==> config.mk <==
export PLATFORM = asap7
export DESIGN_NAME = mfp_ahb_7sd_scan_driver
export DESIGN_NICKNAME = d
export VERILOG_FILES = /design/src/rtl/mfp_ahb_7sd_scan_driver.sv
export SDC_FILE = /design/constraint.sdc
export NUM_CORES = 1
export LEC_CHECK = 0
export ABC_AREA = 1
export BUFFER_PORTS_ARGS = -buffer_cell BUFx2_ASAP7_75t_R
export CORE_MARGIN = 1.5
export CORE_UTILIZATION = 51
export CORNER = BC
export CTS_CLUSTER_SIZE = 16
export DETAILED_ROUTE_END_ITERATION = 12
export PLACE_DENSITY = 0.79
export REMOVE_ABC_BUFFERS = 1
export SLEW_MARGIN = 20
export SYNTH_ARGS = -nofsm -noshare
export SYNTH_HDL_FRONTEND = slang
export SYNTH_SLANG_ARGS = --single-unit
==> constraint.sdc <==
# times in ps, capacitances in fF
create_clock -name clk -period 175 [get_ports clk]
set_input_delay 35 -clock clk [delete_from_list [all_inputs] [get_ports clk]]
set_output_delay 35 -clock clk [all_outputs]
set_load 0.5 [all_outputs]
==> src/rtl/mfp_ahb_7sd_scan_driver.sv <==
// Multiplexed seven-segment scan driver with blink, PWM brightness and blanking.
// Define MFP_7SD_SCAN_SKIP_EN to make disabled digits consume no scan slot.
module mfp_ahb_7sd_decoder (
    input  logic [5:0] seg_data,
    output logic [7:0] seg
);
    // seg_data = {dp_n, code}; segments are active-low, bit6 = a .. bit0 = g
    always_comb begin
        seg = {seg_data[5], 7'h7F};
        case (seg_data[4:0])
            5'h00:   seg[6:0] = 7'h01;
            5'h01:   seg[6:0] = 7'h4F;
            5'h02:   seg[6:0] = 7'h12;
            5'h03:   seg[6:0] = 7'h06;
            5'h04:   seg[6:0] = 7'h4C;
            5'h05:   seg[6:0] = 7'h24;
            5'h06:   seg[6:0] = 7'h20;
            5'h07:   seg[6:0] = 7'h0F;
            5'h08:   seg[6:0] = 7'h00;
            5'h09:   seg[6:0] = 7'h04;
            5'h0A:   seg[6:0] = 7'h08;
            5'h0B:   seg[6:0] = 7'h60;
            5'h0C:   seg[6:0] = 7'h31;
            5'h0D:   seg[6:0] = 7'h42;
            5'h0E:   seg[6:0] = 7'h30;
            5'h0F:   seg[6:0] = 7'h38;
            5'h11:   seg[6:0] = 7'h7E;
            default: seg[6:0] = 7'h7F;
        endcase
    end
endmodule

module mfp_ahb_7sd_scan_driver #(
    parameter int NUM_DIGITS   = 8,
    parameter int DIV_WIDTH    = 16,
    parameter int BLANK_CYCLES = 64,
    parameter int BLINK_WIDTH  = 25
) (
    input  logic                    clk,
    input  logic                    rst,
    input  logic [NUM_DIGITS-1:0]   EN,
    input  logic [5*NUM_DIGITS-1:0] DIGITS,
    input  logic [NUM_DIGITS-1:0]   DP,
    input  logic [NUM_DIGITS-1:0]   BLINK,
    input  logic [3:0]              BRIGHT,
    output logic [NUM_DIGITS-1:0]   DISP_EN_OUT,
    output logic [7:0]              DISP_SEG_OUT
);
    localparam int SW = (NUM_DIGITS > 1) ? $clog2(NUM_DIGITS) : 1;

    logic [DIV_WIDTH-1:0]   p_q, p_d;
    logic [SW-1:0]          s_q, s_d;
    logic [5:0]             c_q, c_d;
    logic [BLINK_WIDTH-1:0] b_q, b_d;
    logic [NUM_DIGITS-1:0]  en_out_q, en_out_d;
    logic [7:0]             seg_out_q, seg_out_d;

    logic                  slot_end, blanking, pwm_on;
    logic [NUM_DIGITS-1:0] anode_on;
    logic [5:0]            cur_code;
    logic [SW-1:0]         next_s;

    mfp_ahb_7sd_decoder u_dec (
        .seg_data (c_q),
        .seg      (seg_out_d)
    );

    always_comb begin
        cur_code = '0;
        for (int unsigned i = 0; i < NUM_DIGITS; i++) begin
            if (s_q == SW'(i)) cur_code = {~DP[i], DIGITS[5*i +: 5]};
        end
    end

`ifdef MFP_7SD_SCAN_SKIP_EN
    logic          found_any, found_after;
    logic [SW-1:0] lo_any, lo_after;

    // Cyclic search split in two: lowest enabled above s, else lowest enabled overall
    // (which may be s itself); with nothing enabled s holds.
    always_comb begin
        found_any   = 1'b0;
        found_after = 1'b0;
        lo_any      = s_q;
        lo_after    = s_q;
        for (int unsigned j = 0; j < NUM_DIGITS; j++) begin
            if (EN[j] && !found_any) begin
                found_any = 1'b1;
                lo_any    = SW'(j);
            end
            if (EN[j] && (SW'(j) > s_q) && !found_after) begin
                found_after = 1'b1;
                lo_after    = SW'(j);
            end
        end
        next_s = found_after ? lo_after : lo_any;
    end
`else
    always_comb begin
        next_s = (s_q == SW'(NUM_DIGITS - 1)) ? '0 : s_q + 1'b1;
    end
`endif

    always_comb begin
        slot_end = &p_q;
        blanking = p_q < DIV_WIDTH'(BLANK_CYCLES);
        pwm_on   = p_q[DIV_WIDTH-1 -: 4] <= BRIGHT;
        p_d      = p_q + 1'b1;
        s_d      = slot_end ? next_s : s_q;
        c_d      = blanking ? cur_code : c_q;
        b_d      = b_q + 1'b1;
        anode_on = '0;
        for (int unsigned i = 0; i < NUM_DIGITS; i++) begin
            anode_on[i] = (s_q == SW'(i)) && EN[i] && !blanking && pwm_on
                          && !(BLINK[i] && b_q[BLINK_WIDTH-1]);
        end
        en_out_d = ~anode_on;
    end

    always_ff @(posedge clk) begin
        if (rst) begin
            p_q       <= '0;
            s_q       <= '0;
            c_q       <= '0;
            b_q       <= '0;
            en_out_q  <= '1;
            seg_out_q <= '1;
        end else begin
            p_q       <= p_d;
            s_q       <= s_d;
            c_q       <= c_d;
            b_q       <= b_d;
            en_out_q  <= en_out_d;
            seg_out_q <= seg_out_d;
        end
    end

    assign DISP_EN_OUT  = en_out_q;
    assign DISP_SEG_OUT = seg_out_q;
endmodule

==> run summary, run 1 <==
The net switching power figure was 0.000286 W. The logs give 86 for the number of top-level design ports and 0 for the total congestion overflow after global routing. The summed negative setup slack over all endpoints is 0 ps, and the endpoint arrival time on the critical path is 206 ps. In this run, the combinational gates consume 9.0% of the power. Setup repair after global routing could not meet its margin everywhere. The tools report the maximum number of pins on one net before global-route repair as 15. Of all nets on the critical path, the largest fanout is 6. The run gives 35.7% as the post-synthesis sequential area ratio. M3 wire length: 542 µm. The starting DRC count in detailed routing came out at 56. DFFHQNx1 takes more of the synthesized area than any other cell. Synthesis inferred 66 register bits.

The tools report the final-report max-slew violation count as 0. STA classifies the critical path startpoint as a flop. The worst pin sits at a relative slew slack of 81.6%.

The total M4 wirelength after detailed routing is 87 µm, and the number of antenna diodes is 0. Walking the worst path, the cells encountered are NOR3x1, NAND3x1, NOR3x2, NAND3x2, OAI21x1, AOI21x1. The fraction of power spent switching nets is 22.5%. The global-route total usage across every layer came out at 7.61%.

Fill cells in the final layout number 522. The number of global-route vias before repair is 3979. The relative area change from synthesis to final layout is 25.6%.

The analysis attributes to cell leakage a power of 44.1 nW. The worst-margin pin slew is 58.9 ps. The number of cells in the finished layout apart from fillers is 641, and the count of buffers inserted at the top-level ports is 85.

The width of the die was 13.3 µm. The worst-case IR drop observed on VDD is 11.0 mV. The clock share of power is 44.8%.

The setup path with the least slack is of type reg -> reg. Averaged over all synthesized cells, the footprint is 0.123 µm². The worst path needs 170 ps of the cycle, external delays included. The required time of the critical path is 211 ps, and the power density normalized to cell area is 18800 nW/µm².

The run gives 102 µm² as the core area. The Yosys warning count came out at 2. The final layout contains 632 nets. The type of the tightest min-delay check was in -> reg. For the remaining routing DRC violations, the log shows 0. Root cell of the clock tree: BUFx2. Summing all flip-flop and latch instances after layout gives 19.3 µm².

For the sink count of the clock tree, the log shows 66. For the die outline area, the log shows 176 µm². The run gives 46.2% as the sequential share of power. The first-pass GRT wire length was 1780 µm.

The most frequent standard cell in the layout excluding fill and tap cells was BUFx2. The clock transition time at the flip-flop clock pins of the worst setup and hold paths works out to 27 ps. In this run the top signal layer used is M5. In the layout the commonest cells are 94 x BUFx2, 79 x INVx1, 63 x DFFHQNx1. Sorting the synthesized cells by area gives the leading types as DFFHQNx1 36%, NAND2x1 6.8%, INVx1 6.5%. The count of H-tree levels built during CTS was 3; the vertical extent of the die was 13.3 µm.

TritonCTS built the clock tree. The flow ran to the end, and the final reports show no timing, DRC or antenna violations. The clock network latency to the later pin of the worst-skew pair was 47 ps. The logs give 0.00127 W for the overall power of the completed layout and 29.9 µm² for the area of combinational cells with multiple inputs. The slowest cell on the critical path was DFFHQNx1. The final number of hold-violating endpoints came out at 0.

The initialized floorplan defines 37 standard-cell rows. For this run, the top clock speed supported by timing is 5890 MHz. The period utilization is 97.1%.

The worst setup path is captured at a flop. Once placement completed, the tool counted placed cells totaling 619. For this run, the slowest stage of the critical path takes 50 ps.

The average wire per standard cell was 1.72 µm; the number of buffers inserted for hold repair after clock tree synthesis was 0. For the via count, the log shows 4056. After detailed routing, the total wire length is 1100 µm.

The post-detailed-route count of antenna-violating nets came out at 0. Setup violations remaining at the end of the flow were counted as 0. In this run the biggest area consumer among cell types represents 35.7% of the synthesized area. Once the floorplan was initialized, standard cells occupied 52.5% of the core.

The internal power of the cells totals 0.000987 W. The final clock skew is 3.84 ps, and the count of max-cap constraint violations is 0. In the synthesized netlist, the number of instances is 437. After routing the design area is 67.7 µm². The post-synthesis async set-or-reset flop share is 0%, and the buffer depth of the longest clock path is 2. Once placement finished, the instance area stood at 64.5 µm². Detailed placement finished with a half-perimeter wire length of 918 µm. The tools report the number of unique standard cell types used by synthesis as 32. In the final routing, the length of wire on M2 measures 390 µm. The most used flip-flop cell after synthesis is DFFHQNx1. Buffers inserted during clock tree synthesis total 9. The netlist area before placement is 53.9 µm², and the number of buffer and inverter stages on the critical path is 0. The kind of cell adding the most delay to the critical path is simple AND/OR/NAND/NOR gates. The pre-antenna-repair detailed-routing pass consisted of 4 iterations.

Routability-driven placement finished with a final weighted congestion of 0.533. Detailed-route vias per instance: 6.33. The post-route netlist has 37.6% of its cells at a drive strength greater than 1.
metrics by stage:
stage                     setup WS [ps]  hold slack (ps)  utilization, %
final                              5.14             3.24            66.0
after detailed placement         -0.301             33.8            63.0
after CTS                          2.12             2.78            65.3
after global routing              -3.60             2.32            66.0
after floorplan                   -17.5             29.7               -
after global placement             3.10             33.3            63.0
path summary, 6_finish.rpt:
check | slack (ps) | depth (start not counted) | end | startpoint
hold / removal | 3 | 3 | c_q[4]$_SDFFE_PP0N_ | DIGITS[29]
setup reg to reg | 5 | 6 | s_q[2]$_SDFFE_PP0P_ | p_q[2]$_SDFF_PP0_
setup / recovery | 5 | 6 | s_q[2]$_SDFFE_PP0P_ | p_q[2]$_SDFF_PP0_
hold reg to reg | 34 | 1 | DISP_SEG_OUT[7]$_SDFF_PP1_ | c_q[5]$_SDFFE_PP0N_
routing by layer:
metal	vias to the layer above	GRT usage, %
M1	1686	-
M2	2080	15.7
M3	215	15.3
M4	75	2.22
M5	0	4.03
M6	0	0
M7	-	0
sequential cells by signal, summed over array words and instances (netlist names):
| signal | flops |
|---|---|
| b_q | 25 |
| p_q | 16 |
| DISP_EN_OUT | 8 |
| DISP_SEG_OUT | 8 |
| c_q | 6 |
| s_q | 3 |
tightest hold or removal path: stages:
cell and delay, ps:
BUFx2 11, AOI221x1 9, AOI21x1 8
area by class of cell:
cell class	instances	share of cell area (%)
clock inverter	2	0.280
timing repair buffer	131	15.3
sequential	66	28.5
multi-input combinational	273	44.2
inverter	81	5.28
clock buffer	14	3.30
tap	74	3.19
repair_timing:
action | CTS | global route
setup buffers | 0 | 6
gates resized for setup | 1 | 5
setup endpoints to repair | 4 | 13
pin swaps | 0 | 3
cloned | 0 | 0
power by group through the flow:
stage	logic [W]	registers [W]	clock network (W)
floorplan	0.0000537	0.000610	0
global placement	0.000111	0.000610	0
detailed placement	0.000112	0.000610	0
CTS	0.000113	0.000588	0.000573
global route	0.000120	0.000589	0.000593
finish	0.000114	0.000588	0.000570
synthesized netlist by cell type (7+ instances only):
cell      count
INVx1        80
DFFHQNx1     66
NAND2x1      42
AND3x1       38
NOR2x1       31
AO21x1       25
AOI21x1      19
AND2x2       15
BUFx2        14
OA21x2       13
AND4x1        9
AO32x1        8
NOR2x2        8
OA211x2       7
OAI21x1       7
cells by family (layout without fill, tap and decap cells):
kind of cell	after synthesis	in the layout	share of synthesized area, %
AND/OR/NAND/NOR	171	171	33.4
buffers and inverters	98	228	8.99
AO/OA/AOI/OAI	94	94	19.6
flip-flops	66	66	35.7
XOR/XNOR	5	5	1.54
adder cells (fa/ha/maj)	3	3	0.731
Power figures use the tool's default switching activity.
==> inputs of run 2 (changes only) <==
--- a/config.mk
+++ b/config.mk
@@ -8,11 +8,12 @@
 export ABC_AREA = 1
 export BUFFER_PORTS_ARGS = -buffer_cell BUFx2_ASAP7_75t_R
 export CORE_MARGIN = 1.5
-export CORE_UTILIZATION = 51
+export CORE_UTILIZATION = 52
 export CORNER = BC
+export CTS_BUF_LIST = BUFx8_ASAP7_75t_R
 export CTS_CLUSTER_SIZE = 16
 export DETAILED_ROUTE_END_ITERATION = 12
-export PLACE_DENSITY = 0.79
+export PLACE_DENSITY = 0.8
 export REMOVE_ABC_BUFFERS = 1
 export SLEW_MARGIN = 20
 export SYNTH_ARGS = -nofsm -noshare
==> run summary, run 2 (same netlist as run 1, synthesis figures left out) <==
In this run the tightest slew margin relative to its limit is 82.5%. The slowest cell on the critical path was DFFHQNx2. Broken down by cell family, the worst path's largest delay share belongs to simple AND/OR/NAND/NOR gates. Dividing the detail-routed wire length by the instance count gives 1.71 µm.

The tools report the placed wire-length estimate as 906 µm. Clock tree synthesis inserted a total of 9 buffers. The detailed router finished its first iteration with 117 violations. The tree is rooted in a BUFx8.

The run gives 0 as the remaining routing DRC violations. b_q holds more flip-flops than any other register. The tools report the final weighted congestion of routability-driven global placement as 0.572. The library cells used most frequently in the layout, excluding fill and tap cells, are 85 x BUFx2, 80 x INVx1, 64 x DFFHQNx1. The core area was 101 µm²; the relative area change from synthesis to final layout was 24.4%. The type of the tightest min-delay check is in -> reg.

The run gives 37 as the floorplan row count. The clock transition time at the flip-flop clock pins of the worst setup and hold paths is 11 ps. The finished layout holds 637 standard cells, fillers aside. The number of placed instances, taps included, is 613. Clock latency on the worst-skew pair, taken at its later pin, is 40 ps. The register with the most flip-flops in the layout has 25 of them.

The sink count of the clock tree is 66, and the maximum number of pins on one net before global-route repair is 28. The number of global-route vias before repair is 4025, and the smallest setup slack after layout is 2.81 ps. Setup repair after global routing could not meet its margin everywhere. Wires add up to 1090 µm. No sink is reached through more buffers than the 2 on the longest clock path.

The worst setup path is of the reg -> reg kind. Power spread over the standard cell area amounts to 17800 nW/µm². The first-pass iteration count of the detailed router is 3, and the critical path's largest stage delay is 48 ps. The initial utilization of the core area, before any placement, comes to 53.1%. The maximum vdd drop came out at 10.1 mV. The final clock skew came out at 2.50 ps. The critical path goes through NOR3x1, NAND3x1, NOR3x2, NAND3x2, OAI21x1, AOI21x1. The die is 13.2 µm wide. The layout has 534 filler cells. The tools report the via count as 4069. The flow ran to the end, and the final reports show no timing, DRC or antenna violations. Hold is met by 11.3 ps. The critical path crosses 6 cells after its start point.

The number of antenna diodes in the final layout is 0. Worst-margin pin slew: 56.1 ps. STA classifies the critical path endpoint as a flop.

The number of failing setup endpoints in the final timing report was 0; the shortest clock period the worst path allows after layout was 172 ps. The worst setup path is launched from a flop. Number of top-level design ports: 86.

The final-report max-slew violation count was 0. The required time of the critical path was 204 ps; the critical-path maximum fanout was 6. The period utilization came out at 98.4%.

The leakage dissipation was 42.9 nW. The number of buffers inserted for hold repair after clock tree synthesis was 0; the cell depth of the worst flop-to-flop path was 6. The count of H-tree levels built during CTS is 3, and the final number of hold-violating endpoints is 0.

The count of buffers inserted at the top-level ports is 85, and the number of buffer and inverter stages on the critical path is 0. The post-place setup slack was -1.94 ps. The global-route total usage across every layer was 7.75%. The largest registers in the layout are b_q x25, p_q x16. The upper clock frequency limit is 5810 MHz, and the vertical extent of the die is 13.2 µm. The first-pass GRT wire length was 1810 µm; the detailed-route vias per instance was 6.39. The most frequent standard cell in the layout excluding fill and tap cells was BUFx2. The count of nets left with antenna violations once routing finished came out at 0. The worst hold path passes through 3 cells. Global routing finished with a remaining overflow of 0. TritonCTS built the clock tree. Data arrives at the worst endpoint at 201 ps. The net total in the final layout came out at 628. Count of max-cap constraint violations: 0. The tools report the die outline area as 174 µm². In the final layout, the share of cells above drive strength 1 is 36.8%.
==> run 2: tightest hold or removal path, stage by stage <==
cell      delay [ps]
BUFx2             11
AOI221x1           8
AOI21x1            7
==> run 2: worst paths after layout <==
| path | from | endpoint | slack [ps] |
|---|---|---|---|
| worst max-delay path | p_q[0]$_SDFF_PP0_ | s_q[1]$_SDFFE_PP0P_ | 3 |
| worst min-delay path | DIGITS[29] | c_q[4]$_SDFFE_PP0N_ | 11 |
| worst max register to register | p_q[0]$_SDFF_PP0_ | s_q[1]$_SDFFE_PP0P_ | 3 |
| worst min register to register | c_q[5]$_SDFFE_PP0N_ | DISP_SEG_OUT[7]$_SDFF_PP1_ | 35 |
==> run 2: per-layer routing <==
layer  vias up  GRT usage (%)  wire length, µm
M1        1678              -                -
M5           0           4.01               80
M3         234           14.8              511
M2        2084           17.0              397
M4          73           2.24               98
M7           -              0                0
M6           0              0                0
==> run 2: repair_timing <==
action	CTS	global route
gates resized for setup	1	4
setup endpoints to repair	1	7
setup buffers	0	8
pin swaps	0	8
==> run 2: layout make-up <==
cell class / count / area (µm²) / area share [%]
multi-input cells: 273 / 29.9 / 44.6
flip-flops and latches: 66 / 19.3 / 28.8
repair buffers: 127 / 9.99 / 14.9
inverters: 81 / 3.57 / 5.33
well taps: 74 / 2.16 / 3.22
clock buffers: 10 / 1.75 / 2.61
clock inverters: 6 / 0.394 / 0.587
==> run 2: power breakdown <==
group	internal (W)	total [W]	switching, W
clock network	0.000271	0.000487	0.000216
registers	0.000582	0.000594	0.0000113
logic	0.0000656	0.000114	0.0000483
==> run 2: stage by stage <==
stage	util, %	power (W)	area, µm²	setup TNS (ps)
global placement	63.1	0.000721	64.0	0
finish	66.1	0.00119	67.0	0
CTS	65.3	0.00120	66.2	0
detailed placement	63.1	0.000722	64.0	-4.70
floorplan	-	0.000664	52.6	-223
global route	66.1	0.00122	67.0	-11.4
==> inputs of run 3 (changes only) <==
--- a/config.mk
+++ b/config.mk
@@ -19,3 +19,4 @@
 export SYNTH_ARGS = -nofsm -noshare
 export SYNTH_HDL_FRONTEND = slang
 export SYNTH_SLANG_ARGS = --single-unit
+export TNS_END_PERCENT = 100
==> constraint.sdc (replaced) <==
# times in ps, capacitances in fF
create_clock -name clk -period 175 [get_ports clk]
set_input_delay 52.5 -clock clk [delete_from_list [all_inputs] [get_ports clk]]
set_output_delay 52.5 -clock clk [all_outputs]
set_load 0.5 [all_outputs]
==> run summary, run 3 (same netlist as run 1, synthesis figures left out) <==
The run finished with clean final reports. Maximum vdd drop: 9.80 mV. Adding up every negative setup slack in the final design gives 0 ps. The library cells used most frequently in the layout, excluding fill and tap cells, are 85 x BUFx2, 80 x INVx1, 64 x DFFHQNx1. The initialized floorplan defines 37 standard-cell rows. STA classifies the critical path endpoint as a flop. Wire segments on M3 add up to 513 µm in the final route. The repair_antennas step left the layout with diodes totalling 0. The setup path with the least slack is of type reg -> reg. The tools report the number of top-level design ports as 86.

The relative slew slack is 82.5%. The endpoint arrival time on the critical path was 201 ps; the net total in the final layout was 630. The remaining routing DRC violations was 0; the number of buffers inserted for hold repair after clock tree synthesis was 0.

Counting flops per register, the top entry is b_q. The sequential cell area came out at 19.3 µm². The logs give 174 µm² for the die outline area and 0 for the count of max-cap constraint violations. The run gives 0 as the total congestion overflow after global routing. The vertical extent of the die was 13.2 µm.

The tools report the global-route total usage across every layer as 7.76%. The count of buffers inserted at the top-level ports is 85. For this block, the via count after detailed routing is 4061. Across all register-to-register paths, the minimum setup slack is 4 ps.

The tools report the worst setup path startpoint as p_q[1]$_SDFF_PP0_. The final weighted congestion of routability-driven global placement was 0.546; the number of buffers added by the clock tree synthesis step was 9. The final-layout worst hold slack was 29.4 ps; the upper clock frequency limit was 5860 MHz.

Relative to the synthesized area, the layout overhead comes to 25.3%. The critical path contains buffers and inverters numbering 0 combined. In this run the power density over the cells is 18500 nW/µm². The number of instances on the worst hold path came out at 3. The run gives 0 as the number of failing setup endpoints in the final timing report. Fill cells in the final layout number 522. The tools report the first-pass iteration count of the detailed router as 3. The analysis attributes to cell leakage a power of 43.3 nW. In the final routing, the length of wire on M2 measures 404 µm.

At the end of the flow the core is filled with cells to 66.5%. The largest registers in the layout are b_q x25, p_q x16. In this design, the stage delay of the slowest critical-path cell is 49 ps. Once the floorplan was initialized, standard cells occupied 53.1% of the core.

The sink count of the clock tree is 66, and the post-detailed-route count of antenna-violating nets is 0. Endpoint of the worst hold path: c_q[4]$_SDFFE_PP0N_. Slowest cell on the critical path: DFFHQNx2. In the routed layout, each cell is associated on average with a via count of 6.36. Of all nets on the critical path, the largest fanout is 6.

Across the routed clock network, the largest skew measured is 2.50 ps. Traced cell by cell, the critical path runs through NOR3x1, NAND3x1, NOR3x2, NAND3x2, OAI21x1, AOI21x1. The final-report max-slew violation count came out at 0. The placed instances occupy a cell area of 64.7 µm². Setup slack on the critical path of the routed design comes to 4.47 ps. The startpoint of the worst-slack reg-to-reg timing path is p_q[1]$_SDFF_PP0_.

For the required time of the critical path, the log shows 205 ps. The width of the die came out at 13.2 µm. Entering global routing, the biggest net connects 19 pins. After clock tree synthesis, the clock-pin slew on the worst setup and hold paths is 12 ps. The worst hold path begins at DIGITS[29]. Timing analysis after detailed placement gives a worst setup slack of -2.96 ps. The library cell used most frequently in the layout, excluding fill and tap cells, is BUFx2. Highest routed metal layer: M5. Setup repair after global routing could not meet its margin everywhere. The share of layout cells above drive strength 1 is 36.6%. TritonCTS built the clock tree.

For the worst flop-to-flop path, the logic depth is 6. With fillers left out, the area of the finished cells amounts to 67.5 µm². The final number of hold-violating endpoints came out at 0. The worst path in the final design needs a cycle of 171 ps, including I/O delays and setup.

In this run the standard cell core region covers 101 µm². The kind of start point of the critical path was a flop. The register with the most flip-flops in the layout has 25 of them. The cell sitting at the root of the clock tree is a BUFx8. The worst-margin pin slew was 55.9 ps; the number of global-route vias before repair was 3993.

In the final layout, the multi-input gates occupy 29.8 µm². Kind of cell adding the most delay to the critical path: simple AND/OR/NAND/NOR gates. The run gives 84 µm as the total M4 wirelength after detailed routing. The run gives 40 ps as the clock network latency to the later pin of the worst-skew pair. In this run the critical register-to-register path is captured at p_q[14]$_SDFF_PP0_.

In this run the deepest clock path goes through 2 buffers. In this run the worst hold path is classified as in -> reg. Summed over all layers, the routed wires come to 1100 µm. In this run the number of H-tree levels came out at 3. The starting DRC count in detailed routing was 48.

The period utilization was 97.4%; the first-pass GRT wire length was 1780 µm. Dividing the detail-routed wire length by the instance count gives 1.72 µm. The wire-length estimate of the detail-placed layout is 904 µm.
run 3: worst max path at each step:
stage                           endpoint  slack, ps  cells past startpoint
2_1_floorplan  DISP_EN_OUT[0]$_SDFF_PP1_        -18                      5
3_3_place_gp          p_q[15]$_SDFF_PP0_       0.01                      7
4_1_cts               p_q[15]$_SDFF_PP0_          1                      7
6_report              p_q[14]$_SDFF_PP0_          4                      6
5_1_grt               p_q[14]$_SDFF_PP0_         -2                      6
3_5_place_dp          p_q[15]$_SDFF_PP0_         -3                      7
run 3: tightest hold or removal path, cell delays in order:
cell	delay, ps
BUFx2	11
AOI221x1	9
AOI21x1	8
run 3: cell type report:
| type | count | share of cell area (%) |
|---|---|---|
| Multi-Input combinational cell | 273 | 44.1 |
| Sequential cell | 66 | 28.6 |
| Timing Repair Buffer | 129 | 15.3 |
| Inverter | 81 | 5.27 |
| Tap cell | 74 | 3.20 |
| Clock buffer | 12 | 3.11 |
| Clock inverter | 4 | 0.432 |
run 3: layer usage:
layer / global-route usage [%] / vias up
M2: 16.5 / 2093
M7: 0 / -
M5: 4.95 / 0
M6: 0 / 0
M4: 2.15 / 77
M1: - / 1682
M3: 14.6 / 209
run 3: report_power, final:
| part | internal, W | switching [W] | total, W | leakage (nW) |
|---|---|---|---|---|
| sequential | 0.000582 | 0.0000106 | 0.000593 | 10.4 |
| combinational | 0.0000686 | 0.0000497 | 0.000118 | 30.9 |
| clock | 0.000319 | 0.000216 | 0.000534 | 2.02 |
| total | 0.000970 | 0.000276 | 0.00125 | 43.3 |
run 3: per-stage QoR:
step | std cells | power (W)
detailed placement | 619 | 0.000728
finish | 639 | 0.00125
floorplan | 420 | 0.000664
global route | 639 | 0.00128
global placement | 619 | 0.000727
CTS | 635 | 0.00125
run 3: timing repair:
item	4_1_cts	5_1_grt
resized for setup	0	2
setup buffers	0	4
endpoints found under the setup margin	0	7
